The PDK used here is ASAP7 with modified .lib files: the timing, capacitance and power values were changed, while the .lef, .gds and wire RC files are unchanged. All results below are for the modified .lib, and differ from what the original PDK gives.

[config.mk]
export PLATFORM = asap7
export DESIGN_NAME = alu_issue_queue
export DESIGN_NICKNAME = d
export VERILOG_FILES = /design/src/rtl/alu_issue_queue_pkg.sv /design/src/rtl/alu_sync_fifo.sv /design/src/rtl/alu_issue_queue.sv
export SDC_FILE = /design/constraint.sdc
export NUM_CORES = 1
export LEC_CHECK = 0
export BC_NLDM_LIB_FILES = /design/modified/asap7sc7p5t_AO_RVT_FF_nldm_211120.lib /design/modified/asap7sc7p5t_INVBUF_RVT_FF_nldm_220122.lib /design/modified/asap7sc7p5t_OA_RVT_FF_nldm_211120.lib /design/modified/asap7sc7p5t_SIMPLE_RVT_FF_nldm_211120.lib /design/modified/asap7sc7p5t_SEQ_RVT_FF_nldm_220123.lib
export BUFFER_PORTS_ARGS = -buffer_cell BUFx4_ASAP7_75t_R
export CAP_MARGIN = 10
export CORE_MARGIN = 1.5
export CORE_UTILIZATION = 50
export CORNER = BC
export DETAILED_ROUTE_END_ITERATION = 8
export PLACE_DENSITY = 0.81
export SKIP_LAST_GASP = 1
export SLEW_MARGIN = 20
export SYNTH_ARGS = -nofsm -noshare
export SYNTH_HDL_FRONTEND = slang
export SYNTH_SLANG_ARGS = --single-unit
[constraint.sdc]
# times in ps, capacitances in fF
create_clock -name clk -period 275 [get_ports clk]
set_input_delay 27.5 -clock clk [delete_from_list [all_inputs] [get_ports clk]]
set_output_delay 27.5 -clock clk [all_outputs]
set_load 1 [all_outputs]
[src/rtl/alu_issue_queue_pkg.sv]
// Shared ALU definitions: opcode encoding, tag width and opcode classification helper.
package alu_issue_queue_pkg;

    typedef enum logic [2:0] {
        OP_ADD = 3'd0,
        OP_SUB = 3'd1,
        OP_AND = 3'd2,
        OP_OR  = 3'd3,
        OP_XOR = 3'd4,
        OP_SLL = 3'd5,
        OP_SRL = 3'd6,
        OP_SLT = 3'd7
    } opcode_e;

    localparam int ALU_TAG_W = 4;

    function automatic logic is_shift(opcode_e op);
        return (op == OP_SLL) || (op == OP_SRL);
    endfunction

endpackage

[src/rtl/alu_sync_fifo.sv]
// Generic synchronous FIFO with wrap-bit pointers and first-word fall-through read.
module alu_sync_fifo #(
    parameter int WIDTH = 8,
    parameter int DEPTH = 4,
    localparam int PTR_W = $clog2(DEPTH) + 1,
    localparam int IDX_W = PTR_W - 1,
    localparam int CNT_W = $clog2(DEPTH + 1)
) (
    input  logic             clk,
    input  logic             rst,
    input  logic             flush,
    input  logic             push,
    input  logic             pop,
    input  logic [WIDTH-1:0] wdata,
    output logic [WIDTH-1:0] rdata,
    output logic             full,
    output logic             empty,
    output logic [CNT_W-1:0] count
);

    logic [WIDTH-1:0] mem_q [DEPTH];
    logic [PTR_W-1:0] wptr_q, wptr_d;
    logic [PTR_W-1:0] rptr_q, rptr_d;
    logic [IDX_W-1:0] widx, ridx;
    logic             do_push, do_pop;

    assign widx  = wptr_q[IDX_W-1:0];
    assign ridx  = rptr_q[IDX_W-1:0];
    assign empty = (wptr_q == rptr_q);
    assign full  = (widx == ridx) && (wptr_q[PTR_W-1] != rptr_q[PTR_W-1]);
    assign count = CNT_W'(wptr_q - rptr_q);
    assign rdata = mem_q[ridx];

    // Flush discards any same-cycle transfer.
    assign do_push = push && !full && !flush;
    assign do_pop  = pop && !empty && !flush;

    always_comb begin
        wptr_d = wptr_q;
        rptr_d = rptr_q;
        if (flush) begin
            wptr_d = '0;
            rptr_d = '0;
        end else begin
            if (do_push) wptr_d = wptr_q + PTR_W'(1);
            if (do_pop)  rptr_d = rptr_q + PTR_W'(1);
        end
    end

    always_ff @(posedge clk) begin
        if (rst) begin
            wptr_q <= '0;
            rptr_q <= '0;
        end else begin
            wptr_q <= wptr_d;
            rptr_q <= rptr_d;
        end
    end

    always_ff @(posedge clk) begin
        if (do_push) mem_q[widx] <= wdata;
    end

endmodule

[src/rtl/alu_issue_queue.sv]
// In-order ALU command queue: masks shift amounts, tags each accepted command and
// presents the oldest entry to the ALU with outputs zeroed while empty.
module alu_issue_queue
    import alu_issue_queue_pkg::*;
#(
    parameter int WIDTH = 32,
    parameter int DEPTH = 4,
    parameter int TAG_W = ALU_TAG_W,
    localparam int CNT_W = $clog2(DEPTH + 1)
) (
    input  logic             clk,
    input  logic             rst,
    input  logic             flush,
    input  logic             in_valid,
    output logic             in_ready,
    input  opcode_e          in_op,
    input  logic [WIDTH-1:0] in_a,
    input  logic [WIDTH-1:0] in_b,
    output logic             alu_valid,
    input  logic             alu_ready,
    output opcode_e          alu_op,
    output logic [WIDTH-1:0] alu_a,
    output logic [WIDTH-1:0] alu_b,
    output logic [TAG_W-1:0] alu_tag,
    output logic [CNT_W-1:0] count
);

    typedef struct packed {
        opcode_e          op;
        logic [WIDTH-1:0] a;
        logic [WIDTH-1:0] b;
        logic [TAG_W-1:0] tag;
    } entry_t;

    // WIDTH is a power of two, so WIDTH-1 is exactly the legal shift-amount field.
    localparam logic [WIDTH-1:0] SHAMT_MASK = WIDTH'(WIDTH - 1);

    entry_t           wr_entry, rd_entry;
    logic             fifo_full, fifo_empty;
    logic             push, pop;
    logic [TAG_W-1:0] tag_q, tag_d;

    assign in_ready  = !fifo_full;
    assign alu_valid = !fifo_empty;
    assign push      = in_valid && in_ready && !flush;
    assign pop       = alu_valid && alu_ready && !flush;

    always_comb begin
        wr_entry.op  = in_op;
        wr_entry.a   = in_a;
        wr_entry.b   = is_shift(in_op) ? (in_b & SHAMT_MASK) : in_b;
        wr_entry.tag = tag_q;
    end

    assign tag_d = push ? tag_q + TAG_W'(1) : tag_q;

    always_ff @(posedge clk) begin
        if (rst) tag_q <= '0;
        else     tag_q <= tag_d;
    end

    alu_sync_fifo #(
        .WIDTH ($bits(entry_t)),
        .DEPTH (DEPTH)
    ) u_fifo (
        .clk   (clk),
        .rst   (rst),
        .flush (flush),
        .push  (push),
        .pop   (pop),
        .wdata (wr_entry),
        .rdata (rd_entry),
        .full  (fifo_full),
        .empty (fifo_empty),
        .count (count)
    );

    always_comb begin
        alu_op  = OP_ADD;
        alu_a   = '0;
        alu_b   = '0;
        alu_tag = '0;
        if (alu_valid) begin
            alu_op  = rd_entry.op;
            alu_a   = rd_entry.a;
            alu_b   = rd_entry.b;
            alu_tag = rd_entry.tag;
        end
    end

endmodule

[asap7_excerpts/config.mk]
# From asap7/config.mk (excerpt)
# A value set with ?= is a default, which the design's own settings replace.
export DONT_USE_CELLS          = *x1p*_ASAP7* *xp*_ASAP7*
export DONT_USE_CELLS          += SDF* ICG*
export IO_PLACER_H             ?= M4
export IO_PLACER_V             ?= M5
export MIN_ROUTING_LAYER       ?= M2
export MIN_CLK_ROUTING_LAYER   ?= M4
export MAX_ROUTING_LAYER       ?= M7
[asap7_excerpts/tech.lef]
# From asap7/lef/asap7_tech_1x_201209.lef (excerpt)
LAYER M1
  TYPE ROUTING ;
  DIRECTION VERTICAL ;
  PITCH 0.036 ;
  WIDTH 0.018 ;
END M1
LAYER M2
  TYPE ROUTING ;
  DIRECTION HORIZONTAL ;
  WIDTH 0.018 ;
  PITCH 0.045 0.036 ;
END M2
LAYER M3
  TYPE ROUTING ;
  DIRECTION VERTICAL ;
  PITCH 0.036 ;
  WIDTH 0.018 ;
END M3
LAYER M4
  TYPE ROUTING ;
  DIRECTION HORIZONTAL ;
  PITCH 0.048 ;
  WIDTH 0.024 ;
END M4
LAYER M5
  TYPE ROUTING ;
  DIRECTION VERTICAL ;
  PITCH 0.048 ;
  WIDTH 0.024 ;
END M5
LAYER M6
  TYPE ROUTING ;
  DIRECTION HORIZONTAL ;
  PITCH 0.064 ;
  WIDTH 0.032 ;
END M6
LAYER M7
  TYPE ROUTING ;
  DIRECTION VERTICAL ;
  PITCH 0.064 ;
  WIDTH 0.032 ;
  TYPE ROUTING ;
  DIRECTION VERTICAL ;
END M7
# From asap7/lef/asap7sc7p5t_28_R_1x_220121a.lef (excerpt)
SITE asap7sc7p5t
  CLASS CORE ;
  SIZE 0.054 BY 0.270 ;
END asap7sc7p5t
[asap7_excerpts/setRC.tcl]
# From asap7/setRC.tcl (excerpt)
# Resistance in kohm and capacitance in fF, per um of wire. Final timing uses extracted values instead.
set_layer_rc -layer M2 -resistance 4.62311E-02 -capacitance 1.84542E-01
set_layer_rc -layer M3 -resistance 3.63251E-02 -capacitance 1.53955E-01
set_layer_rc -layer M4 -resistance 2.03083E-02 -capacitance 1.89434E-01
set_layer_rc -layer M5 -resistance 1.93005E-02 -capacitance 1.71593E-01
set_layer_rc -layer M6 -resistance 1.18619E-02 -capacitance 1.76146E-01
set_layer_rc -layer M7 -resistance 1.25311E-02 -capacitance 1.47030E-01
set_wire_rc -signal -resistance 3.23151E-02 -capacitance 1.73323E-01
set_wire_rc -clock -resistance 5.13971E-02 -capacitance 1.44549E-01
[asap7_excerpts/modified/cells.lib]
/* modified .lib (not the original values) */
/* Excerpt of the modified library that the flow read. Cells: for some kinds of gate, the type with
   the most instances after synthesis of run 1. Some cells of the worst setup path after synthesis
   of run 1 are included. Some of that path's arcs have their delay table, with only the index
   points near the path's slews and loads. Of an arc's conditions, only those that set its delay on
   the path are kept. The other tables are samples, cut to their first index points. All files have
   the units and conditions of the first. Other cells, attributes and tables are omitted. */
/* /design/modified/asap7sc7p5t_AO_RVT_FF_nldm_211120.lib (modified) */
library (asap7sc7p5t_AO_RVT_FF_nldm_211120) {
  delay_model : table_lookup;
  capacitive_load_unit (1,ff);
  leakage_power_unit : "1pW";
  time_unit : "1ps";
  voltage_unit : "1V";
  input_threshold_pct_fall : 50;
  input_threshold_pct_rise : 50;
  nom_voltage : 0.77;
  output_threshold_pct_fall : 50;
  output_threshold_pct_rise : 50;
  slew_lower_threshold_pct_fall : 10;
  slew_lower_threshold_pct_rise : 10;
  slew_upper_threshold_pct_fall : 90;
  slew_upper_threshold_pct_rise : 90;
  lu_table_template (delay_template_7x7_x1) {
    variable_1 : input_net_transition;
    variable_2 : total_output_net_capacitance;
  }
  power_lut_template (power_template_7x7_x1) {
    variable_1 : input_transition_time;
    variable_2 : total_output_net_capacitance;
  }
  cell (AO21x1_ASAP7_75t_R) {
    area : 0.08748;
    leakage_power () {
      value : 132.044;
    }
    pin (Y) {
      direction : output;
      function : "(A1 * A2) + (B)";
      timing () {
        related_pin : "A1";
        timing_sense : positive_unate;
        timing_type : combinational;
        cell_rise (delay_template_7x7_x1) {
          index_1 ("5, 10, 20");
          index_2 ("0.72, 1.44");
          values ( \
            "12.4286, 14.7214", \
            "13.3135, 15.6101", \
            "14.7787, 17.1173" \
          );
        }
      }
      internal_power () {
        related_pin : "B";
        when : "(!A1 * !A2)";
        rise_power (power_template_7x7_x1) {
          index_1 ("5, 10, 20");
          index_2 ("0.72, 1.44, 2.88");
          values ( \
            "0.130791, 0.136944, 0.14228", \
            "0.124511, 0.129574, 0.135097", \
            "0.120834, 0.125424, 0.131256" \
          );
        }
      }
    }
    pin (A1) {
      direction : input;
      capacitance : 0.706809;
    }
    pin (A2) {
      direction : input;
      capacitance : 0.722957;
    }
    pin (B) {
      direction : input;
      capacitance : 0.723288;
    }
  }
}
/* /design/modified/asap7sc7p5t_INVBUF_RVT_FF_nldm_220122.lib (modified) */
library (asap7sc7p5t_INVBUF_RVT_FF_nldm_211120) {
  lu_table_template (delay_template_7x7_x1) {
    variable_1 : input_net_transition;
    variable_2 : total_output_net_capacitance;
  }
  cell (BUFx2_ASAP7_75t_R) {
    area : 0.0729;
    leakage_power () {
      value : 110.463;
    }
    pin (Y) {
      direction : output;
      function : "A";
      timing () {
        related_pin : "A";
        timing_sense : positive_unate;
        timing_type : combinational;
        cell_rise (delay_template_7x7_x1) {
          index_1 ("5, 10");
          index_2 ("5.76, 11.52");
          values ( \
            "17.1297, 24.0361", \
            "18.4991, 25.4042" \
          );
        }
      }
    }
    pin (A) {
      direction : input;
      capacitance : 0.611665;
    }
  }
  cell (INVx1_ASAP7_75t_R) {
    area : 0.04374;
    leakage_power () {
      value : 54.7952;
    }
    pin (Y) {
      direction : output;
      function : "!A";
      timing () {
        related_pin : "A";
        timing_sense : negative_unate;
        timing_type : combinational;
        cell_fall (delay_template_7x7_x1) {
          index_1 ("20, 40");
          index_2 ("2.88, 5.76, 11.52, 23.04");
          values ( \
            "9.76405, 14.4495, 23.4161, 41.5043", \
            "12.7121, 18.5299, 27.8167, 45.8808" \
          );
        }
      }
    }
    pin (A) {
      direction : input;
      capacitance : 0.923017;
    }
  }
}
/* /design/modified/asap7sc7p5t_OA_RVT_FF_nldm_211120.lib (modified) */
library (asap7sc7p5t_OA_RVT_FF_nldm_211120) {
  lu_table_template (delay_template_7x7_x1) {
    variable_1 : input_net_transition;
    variable_2 : total_output_net_capacitance;
  }
  power_lut_template (power_template_7x7_x1) {
    variable_1 : input_transition_time;
    variable_2 : total_output_net_capacitance;
  }
  cell (OA211x2_ASAP7_75t_R) {
    area : 0.11664;
    leakage_power () {
      value : 110.969;
    }
    pin (Y) {
      direction : output;
      function : "(A1 * B * C) + (A2 * B * C)";
      internal_power () {
        related_pin : "C";
        when : "(!A1 * A2 * B)";
        rise_power (power_template_7x7_x1) {
          index_1 ("5, 10");
          index_2 ("1.44, 2.88");
          values ( \
            "0.229777, 0.235784", \
            "0.227647, 0.23345" \
          );
        }
      }
    }
    pin (A1) {
      direction : input;
      capacitance : 0.795514;
    }
    pin (A2) {
      direction : input;
      capacitance : 0.838516;
    }
    pin (B) {
      direction : input;
      capacitance : 0.642415;
    }
    pin (C) {
      direction : input;
      capacitance : 0.657474;
    }
  }
  cell (OA21x2_ASAP7_75t_R) {
    area : 0.10206;
    pin (Y) {
      direction : output;
      function : "(A1 * B) + (A2 * B)";
      timing () {
        related_pin : "B";
        timing_sense : positive_unate;
        timing_type : combinational;
        when : "(A1 * A2)";
        cell_fall (delay_template_7x7_x1) {
          index_1 ("10, 20, 40");
          index_2 ("1.44, 2.88, 5.76");
          values ( \
            "12.2976, 14.0882, 17.2661", \
            "14.9576, 16.7806, 19.9715", \
            "18.9268, 20.829, 24.1019" \
          );
        }
      }
    }
    pin (A1) {
      direction : input;
      capacitance : 0.908985;
    }
    pin (A2) {
      direction : input;
      capacitance : 0.95328;
    }
    pin (B) {
      direction : input;
      capacitance : 0.935392;
    }
  }
}
/* /design/modified/asap7sc7p5t_SIMPLE_RVT_FF_nldm_211120.lib (modified) */
library (asap7sc7p5t_SIMPLE_RVT_FF_nldm_250407) {
  lu_table_template (delay_template_7x7) {
    variable_1 : input_net_transition;
    variable_2 : total_output_net_capacitance;
  }
  cell (AND3x1_ASAP7_75t_R) {
    area : 0.08748;
    cell_leakage_power : 74.1546;
    leakage_power () {
      value : 74.1546;
    }
    pin (Y) {
      direction : output;
      function : "(A * B * C)";
      timing () {
        related_pin : "C";
        timing_sense : positive_unate;
        timing_type : combinational;
        cell_rise (delay_template_7x7) {
          index_1 ("10, 20");
          index_2 ("0.72, 1.44");
          values ( \
            "17.4479, 19.9962", \
            "18.6225, 21.1794" \
          );
        }
      }
    }
    pin (A) {
      direction : input;
      capacitance : 0.692521;
    }
    pin (B) {
      direction : input;
      capacitance : 0.649194;
    }
    pin (C) {
      direction : input;
      capacitance : 0.684142;
    }
  }
  cell (FAx1_ASAP7_75t_R) {
    area : 0.20412;
    cell_leakage_power : 285.043;
    leakage_power () {
      value : 285.043;
    }
    pin (CON) {
      direction : output;
      function : "(!A * !B) + (!A * !CI) + (!B * !CI)";
      timing () {
        related_pin : "A";
        timing_sense : negative_unate;
        timing_type : combinational;
        cell_rise (delay_template_7x7) {
          index_1 ("5, 10, 20");
          index_2 ("0.72, 1.44");
          values ( \
            "16.5744, 21.0347", \
            "18.1725, 22.6477", \
            "21.0958, 25.5708" \
          );
        }
      }
    }
    pin (SN) {
      direction : output;
      function : "(A * B * !CI) + (A * !B * CI) + (!A * B * CI) + (!A * !B * !CI)";
    }
    pin (A) {
      direction : input;
      capacitance : 2.71756;
    }
    pin (B) {
      direction : input;
      capacitance : 2.98183;
    }
    pin (CI) {
      direction : input;
      capacitance : 2.19622;
    }
  }
  cell (NAND2x1_ASAP7_75t_R) {
    area : 0.08748;
    cell_leakage_power : 127.06;
    leakage_power () {
      value : 127.06;
    }
    pin (Y) {
      direction : output;
      function : "(!A) + (!B)";
      timing () {
        related_pin : "A";
        timing_sense : negative_unate;
        timing_type : combinational;
        cell_rise (delay_template_7x7) {
          index_1 ("5, 10, 20");
          index_2 ("0.72, 1.44, 2.88");
          values ( \
            "9.46103, 11.9038, 16.6521", \
            "11.4607, 13.918, 18.6987", \
            "14.999, 17.9229, 22.8921" \
          );
        }
      }
    }
    pin (A) {
      direction : input;
      capacitance : 1.39188;
    }
    pin (B) {
      direction : input;
      capacitance : 1.39391;
    }
  }
  cell (NOR2x1_ASAP7_75t_R) {
    area : 0.08748;
    cell_leakage_power : 61.011;
    leakage_power () {
      value : 61.011;
    }
    pin (Y) {
      direction : output;
      function : "(!A * !B)";
      timing () {
        related_pin : "A";
        timing_sense : negative_unate;
        timing_type : combinational;
        cell_rise (delay_template_7x7) {
          index_1 ("5, 10");
          index_2 ("0.72, 1.44");
          values ( \
            "7.68816, 9.82867", \
            "9.06912, 11.278" \
          );
        }
      }
    }
    pin (A) {
      direction : input;
      capacitance : 1.29643;
    }
    pin (B) {
      direction : input;
      capacitance : 1.31399;
    }
  }
  cell (OR3x1_ASAP7_75t_R) {
    area : 0.08748;
    cell_leakage_power : 120.859;
    leakage_power () {
      value : 120.859;
    }
    pin (Y) {
      direction : output;
      function : "(A) + (B) + (C)";
      timing () {
        related_pin : "A";
        timing_sense : positive_unate;
        timing_type : combinational;
        cell_rise (delay_template_7x7) {
          index_1 ("5, 10, 20");
          index_2 ("0.72, 1.44");
          values ( \
            "8.28799, 10.0149", \
            "9.45553, 11.1846", \
            "11.0503, 12.8042" \
          );
        }
      }
    }
    pin (A) {
      direction : input;
      capacitance : 0.692917;
    }
    pin (B) {
      direction : input;
      capacitance : 0.649978;
    }
    pin (C) {
      direction : input;
      capacitance : 0.685044;
    }
  }
  cell (XNOR2x1_ASAP7_75t_R) {
    area : 0.17496;
    cell_leakage_power : 178.434;
    leakage_power () {
      value : 178.434;
    }
    pin (Y) {
      direction : output;
      function : "(A * B) + (!A * !B)";
      timing () {
        related_pin : "A";
        timing_sense : positive_unate;
        timing_type : combinational;
        when : "B";
        cell_rise (delay_template_7x7) {
          index_1 ("40, 80");
          index_2 ("1.44, 2.88");
          values ( \
            "14.7844, 16.3675", \
            "17.9824, 19.5902" \
          );
        }
      }
    }
    pin (A) {
      direction : input;
      capacitance : 1.71484;
    }
    pin (B) {
      direction : input;
      capacitance : 1.73322;
    }
  }
}
/* /design/modified/asap7sc7p5t_SEQ_RVT_FF_nldm_220123.lib (modified) */
library (asap7sc7p5t_SEQ_RVT_FF_nldm_220123) {
  lu_table_template (delay_template_7x7) {
    variable_1 : input_net_transition;
    variable_2 : total_output_net_capacitance;
  }
  power_lut_template (passive_power_template_7x1) {
    variable_1 : input_transition_time;
  }
  cell (DFFHQNx1_ASAP7_75t_R) {
    area : 0.2916;
    leakage_power () {
      value : 132.614;
    }
    pin (QN) {
      direction : output;
      function : "IQN";
      timing () {
        related_pin : "CLK";
        timing_sense : non_unate;
        timing_type : rising_edge;
        cell_rise (delay_template_7x7) {
          index_1 ("5, 10");
          index_2 ("5.76, 11.52, 23.04");
          values ( \
            "61.9794, 81.1294, 117.617", \
            "63.8512, 83.0168, 119.491" \
          );
        }
      }
    }
    pin (CLK) {
      direction : input;
      capacitance : 0.636852;
      internal_power () {
        when : "(!D * !QN)";
        fall_power (passive_power_template_7x1) {
          index_1 ("5, 10");
          values ( \
            "0.890524, 0.883336" \
          );
        }
      }
    }
    pin (D) {
      direction : input;
      capacitance : 0.758047;
    }
    ff (IQN,IQNN) {
      clocked_on : "CLK";
      next_state : "!D";
    }
  }
}
# results with the modified .lib
# The excerpt's cells in the synthesized netlist of run 1
[synth_cells_by_type]
columns = ["cell", "n", "total_area_um2"]
rows = [
  ["DFFHQNx1", 296, 86.314],
  ["INVx1", 233, 10.191],
  ["AO21x1", 177, 15.484],
  ["NAND2x1", 173, 15.134],
  ["OA211x2", 145, 16.913],
  ["OA21x2", 145, 14.799],
  ["BUFx2", 142, 10.352],
  ["AND3x1", 139, 12.160],
  ["OR3x1", 46, 4.024],
  ["XNOR2x1", 2, 0.350],
  ["NOR2x1", 2, 0.175],
  ["FAx1", 1, 0.204],
  ["other types (13)", 190, 21.214],
  ["total", 1691, 207.313],
]

# Cell delays on the worst setup path before layout of run 1
# No wires, ideal clock.
[synth_path_start]
kind = "flip-flop to output port"
launch_clk_at_ps = 0.0
[synth_path_arcs]
columns = ["cell", "pins", "edges", "in_slew_ps", "fanout", "output_load_fF", "arc_delay_ps"]
rows = [
  ["DFFHQNx1", "CLK -> QN", "rise -> rise", 0.0, 5, 7.74, 66.7],
  ["XNOR2x1", "A -> Y", "rise -> rise", 63.7, 2, 1.82, 17.1],
  ["AND3x1", "C -> Y", "rise -> rise", 17.6, 1, 0.61, 18.0],
  ["BUFx2", "A -> Y", "rise -> rise", 8.5, 6, 6.79, 19.3],
  ["INVx1", "A -> Y", "rise -> fall", 20.5, 10, 6.80, 16.2],
  ["BUFx2", "A -> Y", "fall -> fall", 24.5, 10, 9.32, 26.3],
  ["OA21x2", "B -> Y", "fall -> fall", 23.2, 1, 1.00, 15.0],
]
[synth_path_end]
arrival_ps = 178.6
required_time_ps = 247.5
path_slack_ps = 68.9

# results with the modified .lib
==> results.json, run 1 <==
{
  "root_buffer": "BUFx4",
  "pre_cts_slack_ps": 29.5,
  "die_y_um": 23.4,
  "finalCritPeriodShare": 1.00,
  "synthSimpleGateAreaFrac": 0.172,
  "r2r_setup_slack_ps": 14,
  "holdPathStages": 4,
  "nets": 2041,
  "path_buf_inv": 4,
  "seqCellArea_um2": 86.4,
  "tns_ps": -1.46,
  "layout_common_cells": "292 x DFFHQNx1, 231 x INVx1, 177 x AO21x1",
  "path_delay_family": "flip-flops",
  "finalWirelength_um": 5240,
  "netlist_area_um2": 207,
  "cp-end-kind": "output pin",
  "h-tree-depth": 2,
  "power_density_nw_per_um2": 19100,
  "worstSetupPathType": "register to output pin",
  "ys_warn_count": 1,
  "die-area_um2": 546,
  "worstPathMaxFanout": 8,
  "worst_slack_ps": -0.831,
  "fmax_ghz": 3.63,
  "cp-start-kind": "register",
  "post-route-cell-area_um2": 254,
  "worst_pin_slew_ps": 152,
  "hold_viol": 0,
  "avgViaCountPerCell": 7.76,
  "die_x_um": 23.4,
  "violations": "negative setup slack",
  "drt_first_pass_iters": 4,
  "hp-class": "input port to register",
  "r2r-start": "u_fifo.rptr_q[2]",
  "synth_xor_area_frac": 0.00478,
  "fin_util": 0.627,
  "whs_ps": 4.21,
  "critical-path-max-stage-delay_ps": 64,
  "slew_headroom": 0.525,
  "leakagePower_uw": 0.226,
  "num_antenna_cells": 0,
  "min_to": "u_fifo.rptr_q[0]",
  "arrival_ps": 248,
  "worstReg2RegEnd": "u_fifo.mem_q[2][32]",
  "clkTransAtPathRegs_ps": 11,
  "globalplace.congestion": 0.542,
  "grt_overflow": 0,
  "grt_pass1_wl_um": 7790,
  "critical_path.cell_chain": "BUFx6f > BUFx12f > BUFx16f > NAND2x2 > OA211x2 > OA21x2 > BUFx4",
  "first_iter_violations": 320,
  "avgSynthCellArea_um2": 0.123,
  "status": "finished with violations",
  "dpl.hpwl_um": 2890,
  "synth_comb_area_leader": "compound AO/OA/AOI/OAI gates",
  "cap_violations": 0,
  "portBuffers": 147,
  "drt.antenna.violating_nets": 0,
  "drc": 0,
  "slowest_stage": "DFFHQNx3",
  "layout_commonest_cell": "DFFHQNx1",
  "hp-start": "alu_ready",
  "cts_sinks": 296,
  "synth_compound_area_frac": 0.300,
  "io-pin-count": 148,
  "clock_latency_ps": 65,
  "rsz0062_at_grt": "true",
  "synth.distinct_cells": 25,
  "area_growth_pct": 22.7,
  "multi_input_area_um2": 102,
  "skew_ps": 4.20,
  "rows": 74,
  "nFillCells": 1923,
  "worstPathRequired_ps": 248,
  "setup_viol": 5,
  "grt_max_degree": 85,
  "start_util": 0.511,
  "routedWlPerCell_um": 2.45,
  "placed_area_um2": 221,
  "rr_worst_depth": 7,
  "max-clock-path-buffers": 3,
  "grt_pass1_vias": 15200,
  "drive_gt1_frac": 0.423,
  "ir_drop_uv": 6110,
  "yosysSeqAreaShare": 0.416,
  "grt_usage": 0.110,
  "cts_tree": "built",
  "core_um2": 406,
  "syn_inst": 1691,
  "ys_ff_latch": 296,
  "report.final.slew_viol_count": 0,
  "numCtsBuffers": 37,
  "syn_nets": 1764,
  "final.min_clock_period_ps": 276,
  "yosys.area_share.adder": 0.000985,
  "num_vias": 16600
}
==> where the power goes <==
| part | internal (uW) | total, uW | leakage (uW) | switching (uW) |
|---|---|---|---|---|
| combinational | 469 | 871 | 0.176 | 402 |
| clock | 737 | 1400 | 0.00918 | 667 |
| sequential | 2390 | 2590 | 0.0408 | 202 |
==> cell usage after synthesis <==
cell type	count	area (um2)
FAx1	1	0.204
BUFx2	142	10.4
BUFx3	15	1.31
XOR2x2	2	0.321
INVx4	1	0.0875
INVx1	233	10.2
OR4x1	3	0.306
AND3x4	1	0.204
OA211x2	145	16.9
OR3x1	46	4.02
BUFx4f	1	0.117
OAI21x1	63	7.35
DFFHQNx1	296	86.3
AOI21x1	44	5.13
XNOR2x2	2	0.321
AND4x1	30	3.06
XNOR2x1	2	0.350
NOR2x1	2	0.175
AND3x1	139	12.2
NAND2x2	3	0.437
AO21x1	177	15.5
NAND2x1	173	15.1
OR5x1	1	0.117
OA21x2	145	14.8
AO21x2	24	2.45
==> registers in the layout, indices dropped and copies added (netlist names), named ones only <==
name           cells
u_fifo.mem_q     284
tag_q              4
u_fifo.wptr_q      3
u_fifo.rptr_q      3
==> cell type report <==
class	count	share of cell area
clock buffers	61	0.0342
multi-input cells	1003	0.401
inverters	234	0.0408
flip-flops and latches	296	0.340
repair inverters	1	0.000344
well taps	148	0.0170
clock inverters	1	0.000229
repair buffers	395	0.167
==> kinds of logic after synthesis <==
family	Yosys count
AO/OA/AOI/OAI	598
XOR/XNOR	6
adder cells (fa/ha/maj)	1
buffers and inverters	392
flip-flops	296
AND/OR/NAND/NOR	398
==> per-layer routing <==
metal  wire length [um]  vias to the layer above  track usage  part of all wire
M7                    0                        -            0                 0
M4                  700                      147       0.0258              0.13
M5                  149                        0       0.0221             0.028
M3                 2600                     1343        0.233              0.50
M1                    -                     6249            -                 -
M6                    0                        0            0                 0
M2                 1790                     8850        0.252              0.34
==> metrics by stage <==
step	cells	total power [uW]
2_1_floorplan	1691	3260
3_3_place_gp	1875	3390
3_5_place_dp	1875	3400
4_1_cts	2093	4820
5_1_grt	2139	4970
6_report	2139	4870
==> worst max-delay path by stage <==
stage | from | end | slack, ps | cells past startpoint
3_5_place_dp | u_fifo.rptr_q[2] | u_fifo.mem_q[2][44] | 29 | 6
6_report | register | alu_b[24] | -0.8 | 7
5_1_grt | register | alu_a[4] | -11 | 8
3_3_place_gp | u_fifo.rptr_q[2] | u_fifo.mem_q[2][46] | 33 | 6
4_1_cts | u_fifo.rptr_q[2] | alu_b[10] | -6 | 6
2_1_floorplan | u_fifo.rptr_q[1] | alu_b[22] | 69 | 6
==> timing repair <==
item	in CTS	in global routing
pin swaps	6	47
setup endpoints to repair	73	71
cloned	10	14
hold buffers	140	6
setup buffers	6	27
endpoints found under the hold margin	278	9
gates resized for setup	55	116
==> worst min-delay path: stages <==
cell and delay (ps):
BUFx2 9, BUFx4 17, AND3x1 13, OA21x2 15
Power figures use the tool's default switching activity.
==> run 2, diff against run 1 <==
CORE_UTILIZATION = 53   (was 50)
PLACE_DENSITY = 0.84   (was 0.81)
# results with the modified .lib
==> results.json, run 2 (synthesis gave the netlist of run 1 again) <==
{
  "finalCritPeriodShare": 1.03,
  "die_x_um": 22.8,
  "portBuffers": 147,
  "first_iter_violations": 363,
  "path_buf_inv": 3,
  "status": "finished with violations",
  "start_util": 0.540,
  "setup_viol": 13,
  "dpl.hpwl_um": 2980,
  "leakagePower_uw": 0.219,
  "critPathLaunch": "u_fifo.wptr_q[2]",
  "cp-start-kind": "register",
  "hp-class": "input port to register",
  "rows": 72,
  "globalplace.congestion": 0.554,
  "worst_pin_slew_ps": 147,
  "power.total_uw": 4900,
  "largest_reg_flops": 284,
  "report.final.slew_viol_count": 0,
  "instances_no_fill": 2136,
  "rsz0062_at_grt": "true",
  "grt_pass1_wl_um": 7650,
  "cts_tree": "built",
  "ir_drop_uv": 5540,
  "hp-start": "in_a[7]",
  "critical-path-max-stage-delay_ps": 56,
  "placedCellCount": 1877,
  "cp-end-kind": "output pin",
  "grt_usage": 0.113,
  "core_um2": 384,
  "violations": "negative setup slack",
  "die_y_um": 22.8,
  "worstSetupPathType": "register to output pin",
  "seqCellArea_um2": 86.4,
  "area_growth_pct": 21.8,
  "worstPathRequired_ps": 248,
  "finalWirelength_um": 5190,
  "avgViaCountPerCell": 7.86,
  "nFillCells": 1783,
  "io-pin-count": 148,
  "drt_first_pass_iters": 4,
  "root_buffer": "BUFx4",
  "clock_latency_ps": 64,
  "regMostFlops": "u_fifo.mem_q",
  "r2r-start": "u_fifo.wptr_q[2]",
  "slew_headroom": 0.542,
  "drt.antenna.violating_nets": 0,
  "skew_ps": 4.91,
  "worstPathMaxFanout": 65,
  "whs_ps": 3.19,
  "multi_input_area_um2": 102,
  "arrival_ps": 256,
  "clkTransAtPathRegs_ps": 12,
  "layout_commonest_cell": "DFFHQNx1",
  "nets": 2042,
  "power_density_nw_per_um2": 19400,
  "cts_sinks": 296,
  "cap_violations": 0,
  "slowest_stage": "DFFHQNx2",
  "routedWlPerCell_um": 2.43,
  "hold_viol": 0,
  "layout_common_cells": "292 x DFFHQNx1, 232 x INVx1, 177 x AO21x1",
  "die-area_um2": 519,
  "drive_gt1_frac": 0.426,
  "num_antenna_cells": 0,
  "path_delay_family": "buffers and inverters",
  "grt_overflow": 0,
  "top_regs": "u_fifo.mem_q x284, tag_q x4",
  "fmax_ghz": 3.53,
  "grt_pass1_vias": 14900,
  "critical_path.cell_chain": "XOR2x2 > AND3x4 > INVx4 > BUFx12f > BUFx6f",
  "worst_slack_ps": -8.45,
  "drc": 0,
  "num_vias": 16800,
  "h-tree-depth": 2,
  "grt_max_degree": 77,
  "final.min_clock_period_ps": 283,
  "numCtsBuffers": 37,
  "max-clock-path-buffers": 3
}
run 2: cell types whose count changed in the layout (fill, tap and decap cells not counted), sizes merged:
cell	change
BUF	+1
run 2: what timing repair did:
| item | in CTS | in global routing |
|---|---|---|
| setup endpoints to repair | 73 | 67 |
| setup buffers | 3 | 20 |
| gates resized for setup | 22 | 117 |
| gates cloned | 0 | 14 |
| pin swaps | 0 | 33 |
| hold endpoints to repair | 278 | 1 |
| hold buffers | 159 | 1 |
run 2: layout make-up:
cell class              count  area share
repair buffers            397       0.159
flip-flops and latches    296       0.342
inverters                 234      0.0409
well taps                 144      0.0166
multi-input cells        1003       0.406
clock buffers              60      0.0352
clock inverters             2    0.000577
run 2: stage by stage:
stage	setup slack (ps)	utilization	instance area [um2]	TNS [ps]
3_5_place_dp	37.9	0.576	221	0
4_1_cts	-4.70	0.632	243	-42.0
2_1_floorplan	68.9	-	207	0
3_3_place_gp	40.5	0.576	221	0
5_1_grt	-14.8	0.657	253	-279
6_report	-8.45	0.657	253	-41.0
run 2: worst reg2reg max path, delay by kind of cell (launching register included):
kind	cells	stage delay [ps]
simple gates	2	51
buf+inv	2	33
compound gates	1	73
flops	1	56
xor+xnor	1	18
run 2: layer usage:
| metal | part of all wire | wire (um) | up-vias | global-route usage |
|---|---|---|---|---|
| M1 | - | - | 6251 | - |
| M2 | 0.34 | 1750 | 8994 | 0.262 |
| M3 | 0.50 | 2610 | 1403 | 0.238 |
| M4 | 0.13 | 699 | 139 | 0.0237 |
| M5 | 0.026 | 133 | 0 | 0.0225 |
| M6 | 0 | 0 | 0 | 0 |
| M7 | 0 | 0 | - | 0 |
run 2: path summary, 6_finish.rpt:
path                         end  slack, ps  depth (start not counted)
max                     in_ready         -8                          5
min          u_fifo.mem_q[3][43]          3                          4
max reg2reg  u_fifo.mem_q[1][38]         33                          6
min reg2reg   u_fifo.mem_q[2][0]         45                          1
run 2: where the power goes:
group	switching, uW	internal [uW]
combinational	404	466
clock	671	769
sequential	204	2390
==> run 3, diff against run 2 <==
CORE_UTILIZATION = 40   (was 53)
PLACE_DENSITY = 0.69   (was 0.84)
SETUP_SLACK_MARGIN = 15.0   (was default)
# results with the modified .lib
==> results.json, run 3 (synthesis gave the netlist of run 1 again) <==
{
  "layout_commonest_cell": "DFFHQNx1",
  "report.final.slew_viol_count": 0,
  "num_antenna_cells": 0,
  "cts_tree": "built",
  "switchingPower_uw": 1280,
  "die_x_um": 25.8,
  "placedCellCount": 1894,
  "die-area_um2": 664,
  "path_delay_family": "flip-flops",
  "drive_gt1_frac": 0.407,
  "fmax_ghz": 3.61,
  "setup_viol": 8,
  "top_regs": "u_fifo.mem_q x284, tag_q x4",
  "layout_common_cells": "292 x DFFHQNx1, 231 x INVx1, 177 x AO21x1",
  "power_density_nw_per_um2": 18500,
  "drc": 0,
  "nets": 1993,
  "p_seq_frac": 0.552,
  "hp-class": "input port to register",
  "worstSetupPathType": "register to output pin",
  "violations": "negative setup slack",
  "hp-start": "in_b[6]",
  "grt_usage": 0.0925,
  "final.min_clock_period_ps": 277,
  "worst_pin_slew_ps": 165,
  "critical-path-max-stage-delay_ps": 65,
  "path_buf_inv": 4,
  "root_buffer": "BUFx8",
  "num_vias": 16400,
  "rsz0062_at_grt": "true",
  "hold_viol": 0,
  "max-clock-path-buffers": 3,
  "drt.antenna.violating_nets": 0,
  "critical_path.cell_chain": "BUFx6f > BUFx12f > BUFx12f > NAND2x1 > OA211x2 > OA21x2 > BUFx4",
  "globalplace.congestion": 0.541,
  "slew_headroom": 0.484,
  "drt_first_pass_iters": 4,
  "skew_ps": 6.97,
  "worst_slack_ps": -1.64,
  "status": "finished with violations",
  "wl_m2_um": 2090,
  "dpl.hpwl_um": 2920,
  "cp-start-kind": "register",
  "worstPathMaxFanout": 8,
  "grt_max_degree": 72,
  "cp-end-kind": "output pin",
  "worstPathRequired_ps": 248,
  "wl_m4_um": 601,
  "arrival_ps": 249,
  "first_iter_violations": 359,
  "finalCritPeriodShare": 1.01,
  "largest_reg_flops": 284,
  "die_y_um": 25.8,
  "clkTransAtPathRegs_ps": 22,
  "dr_wl_m3_um": 2590,
  "p_sw_frac": 0.274,
  "area_growth_pct": 22.0,
  "finalWirelength_um": 5430,
  "grt_overflow": 0,
  "leakagePower_uw": 0.231,
  "instances_no_fill": 2095,
  "start_util": 0.407,
  "cts_sinks": 296,
  "nFillCells": 2425,
  "grt_pass1_vias": 14400,
  "h-tree-depth": 1,
  "core_um2": 509,
  "p_clk_frac": 0.262,
  "portBuffers": 147,
  "p_int_uw": 3390,
  "ir_drop_uv": 8620,
  "clock_latency_ps": 61,
  "avgViaCountPerCell": 7.82,
  "slowest_stage": "DFFHQNx3",
  "grt_pass1_wl_um": 8030,
  "fin_util": 0.496,
  "rows": 83,
  "io-pin-count": 148,
  "numCtsBuffers": 17,
  "cap_violations": 0,
  "routedWlPerCell_um": 2.59,
  "tns_ps": -5.95,
  "seqCellArea_um2": 86.4,
  "path_common_cell": "BUFx12f",
  "multi_input_area_um2": 102,
  "regMostFlops": "u_fifo.mem_q",
  "r2r-start": "u_fifo.rptr_q[2]",
  "combPwrFrac": 0.185
}
==> run 3: worst reg2reg max path, stage by stage, from the launching register on <==
cell and delay, ps:
DFFHQNx2 54, BUFx3 16, XOR2x2 16, AND3x4 21, INVx5 14, NAND2x2 24, BUFx24 25, AO21x1 72
==> run 3: through the flow <==
step           power, uW  hold slack [ps]  area (um2)  setup WS [ps]
4_1_cts             4640          0.00496         245           7.44
3_3_place_gp        3390             44.2         221           18.0
6_report            4680            0.158         253          -1.64
2_1_floorplan       3260             32.1         207           68.9
3_5_place_dp        3400             44.8         221           15.6
5_1_grt             4770          0.00622         253          -6.07
==> run 3: worst paths after layout <==
kind	depth (start not counted)	to	slack, ps
hold reg to reg	1	u_fifo.mem_q[2][1]	45
setup reg to reg	7	u_fifo.mem_q[1][42]	20
hold / removal	4	u_fifo.mem_q[2][10]	0.2
setup / recovery	7	alu_tag[1]	-2
==> run 3: final cells by class <==
cell class	instances	share of cell area
clock buffer	22	0.0220
clock inverter	6	0.00271
inverter	234	0.0412
tap	166	0.0191
multi-input combinational	1003	0.405
sequential	296	0.342
timing repair buffer	368	0.169
==> run 3: power by group through the flow <==
| stage | clock network [uW] | registers, uW | logic (uW) |
|---|---|---|---|
| 2_1_floorplan | 0 | 2600 | 660 |
| 3_3_place_gp | 0 | 2610 | 773 |
| 3_5_place_dp | 0 | 2620 | 780 |
| 4_1_cts | 1240 | 2570 | 834 |
| 5_1_grt | 1280 | 2590 | 903 |
| 6_report | 1230 | 2580 | 865 |
==> run 3: layer usage <==
| layer | GRT usage | part of all wire | up-vias |
|---|---|---|---|
| M1 | - | - | 6139 |
| M2 | 0.223 | 0.38 | 9002 |
| M3 | 0.188 | 0.48 | 1126 |
| M4 | 0.0201 | 0.11 | 118 |
| M5 | 0.0173 | 0.028 | 0 |
| M6 | 0 | 0 | 0 |
| M7 | 0 | 0 | - |
==> run 3: what timing repair did <==
item	in CTS	in global routing
gates resized for setup	153	97
hold buffers	104	2
setup buffers	10	20
setup endpoints to repair	74	73
cloned	24	13
pin swaps	26	46
endpoints found under the hold margin	261	2
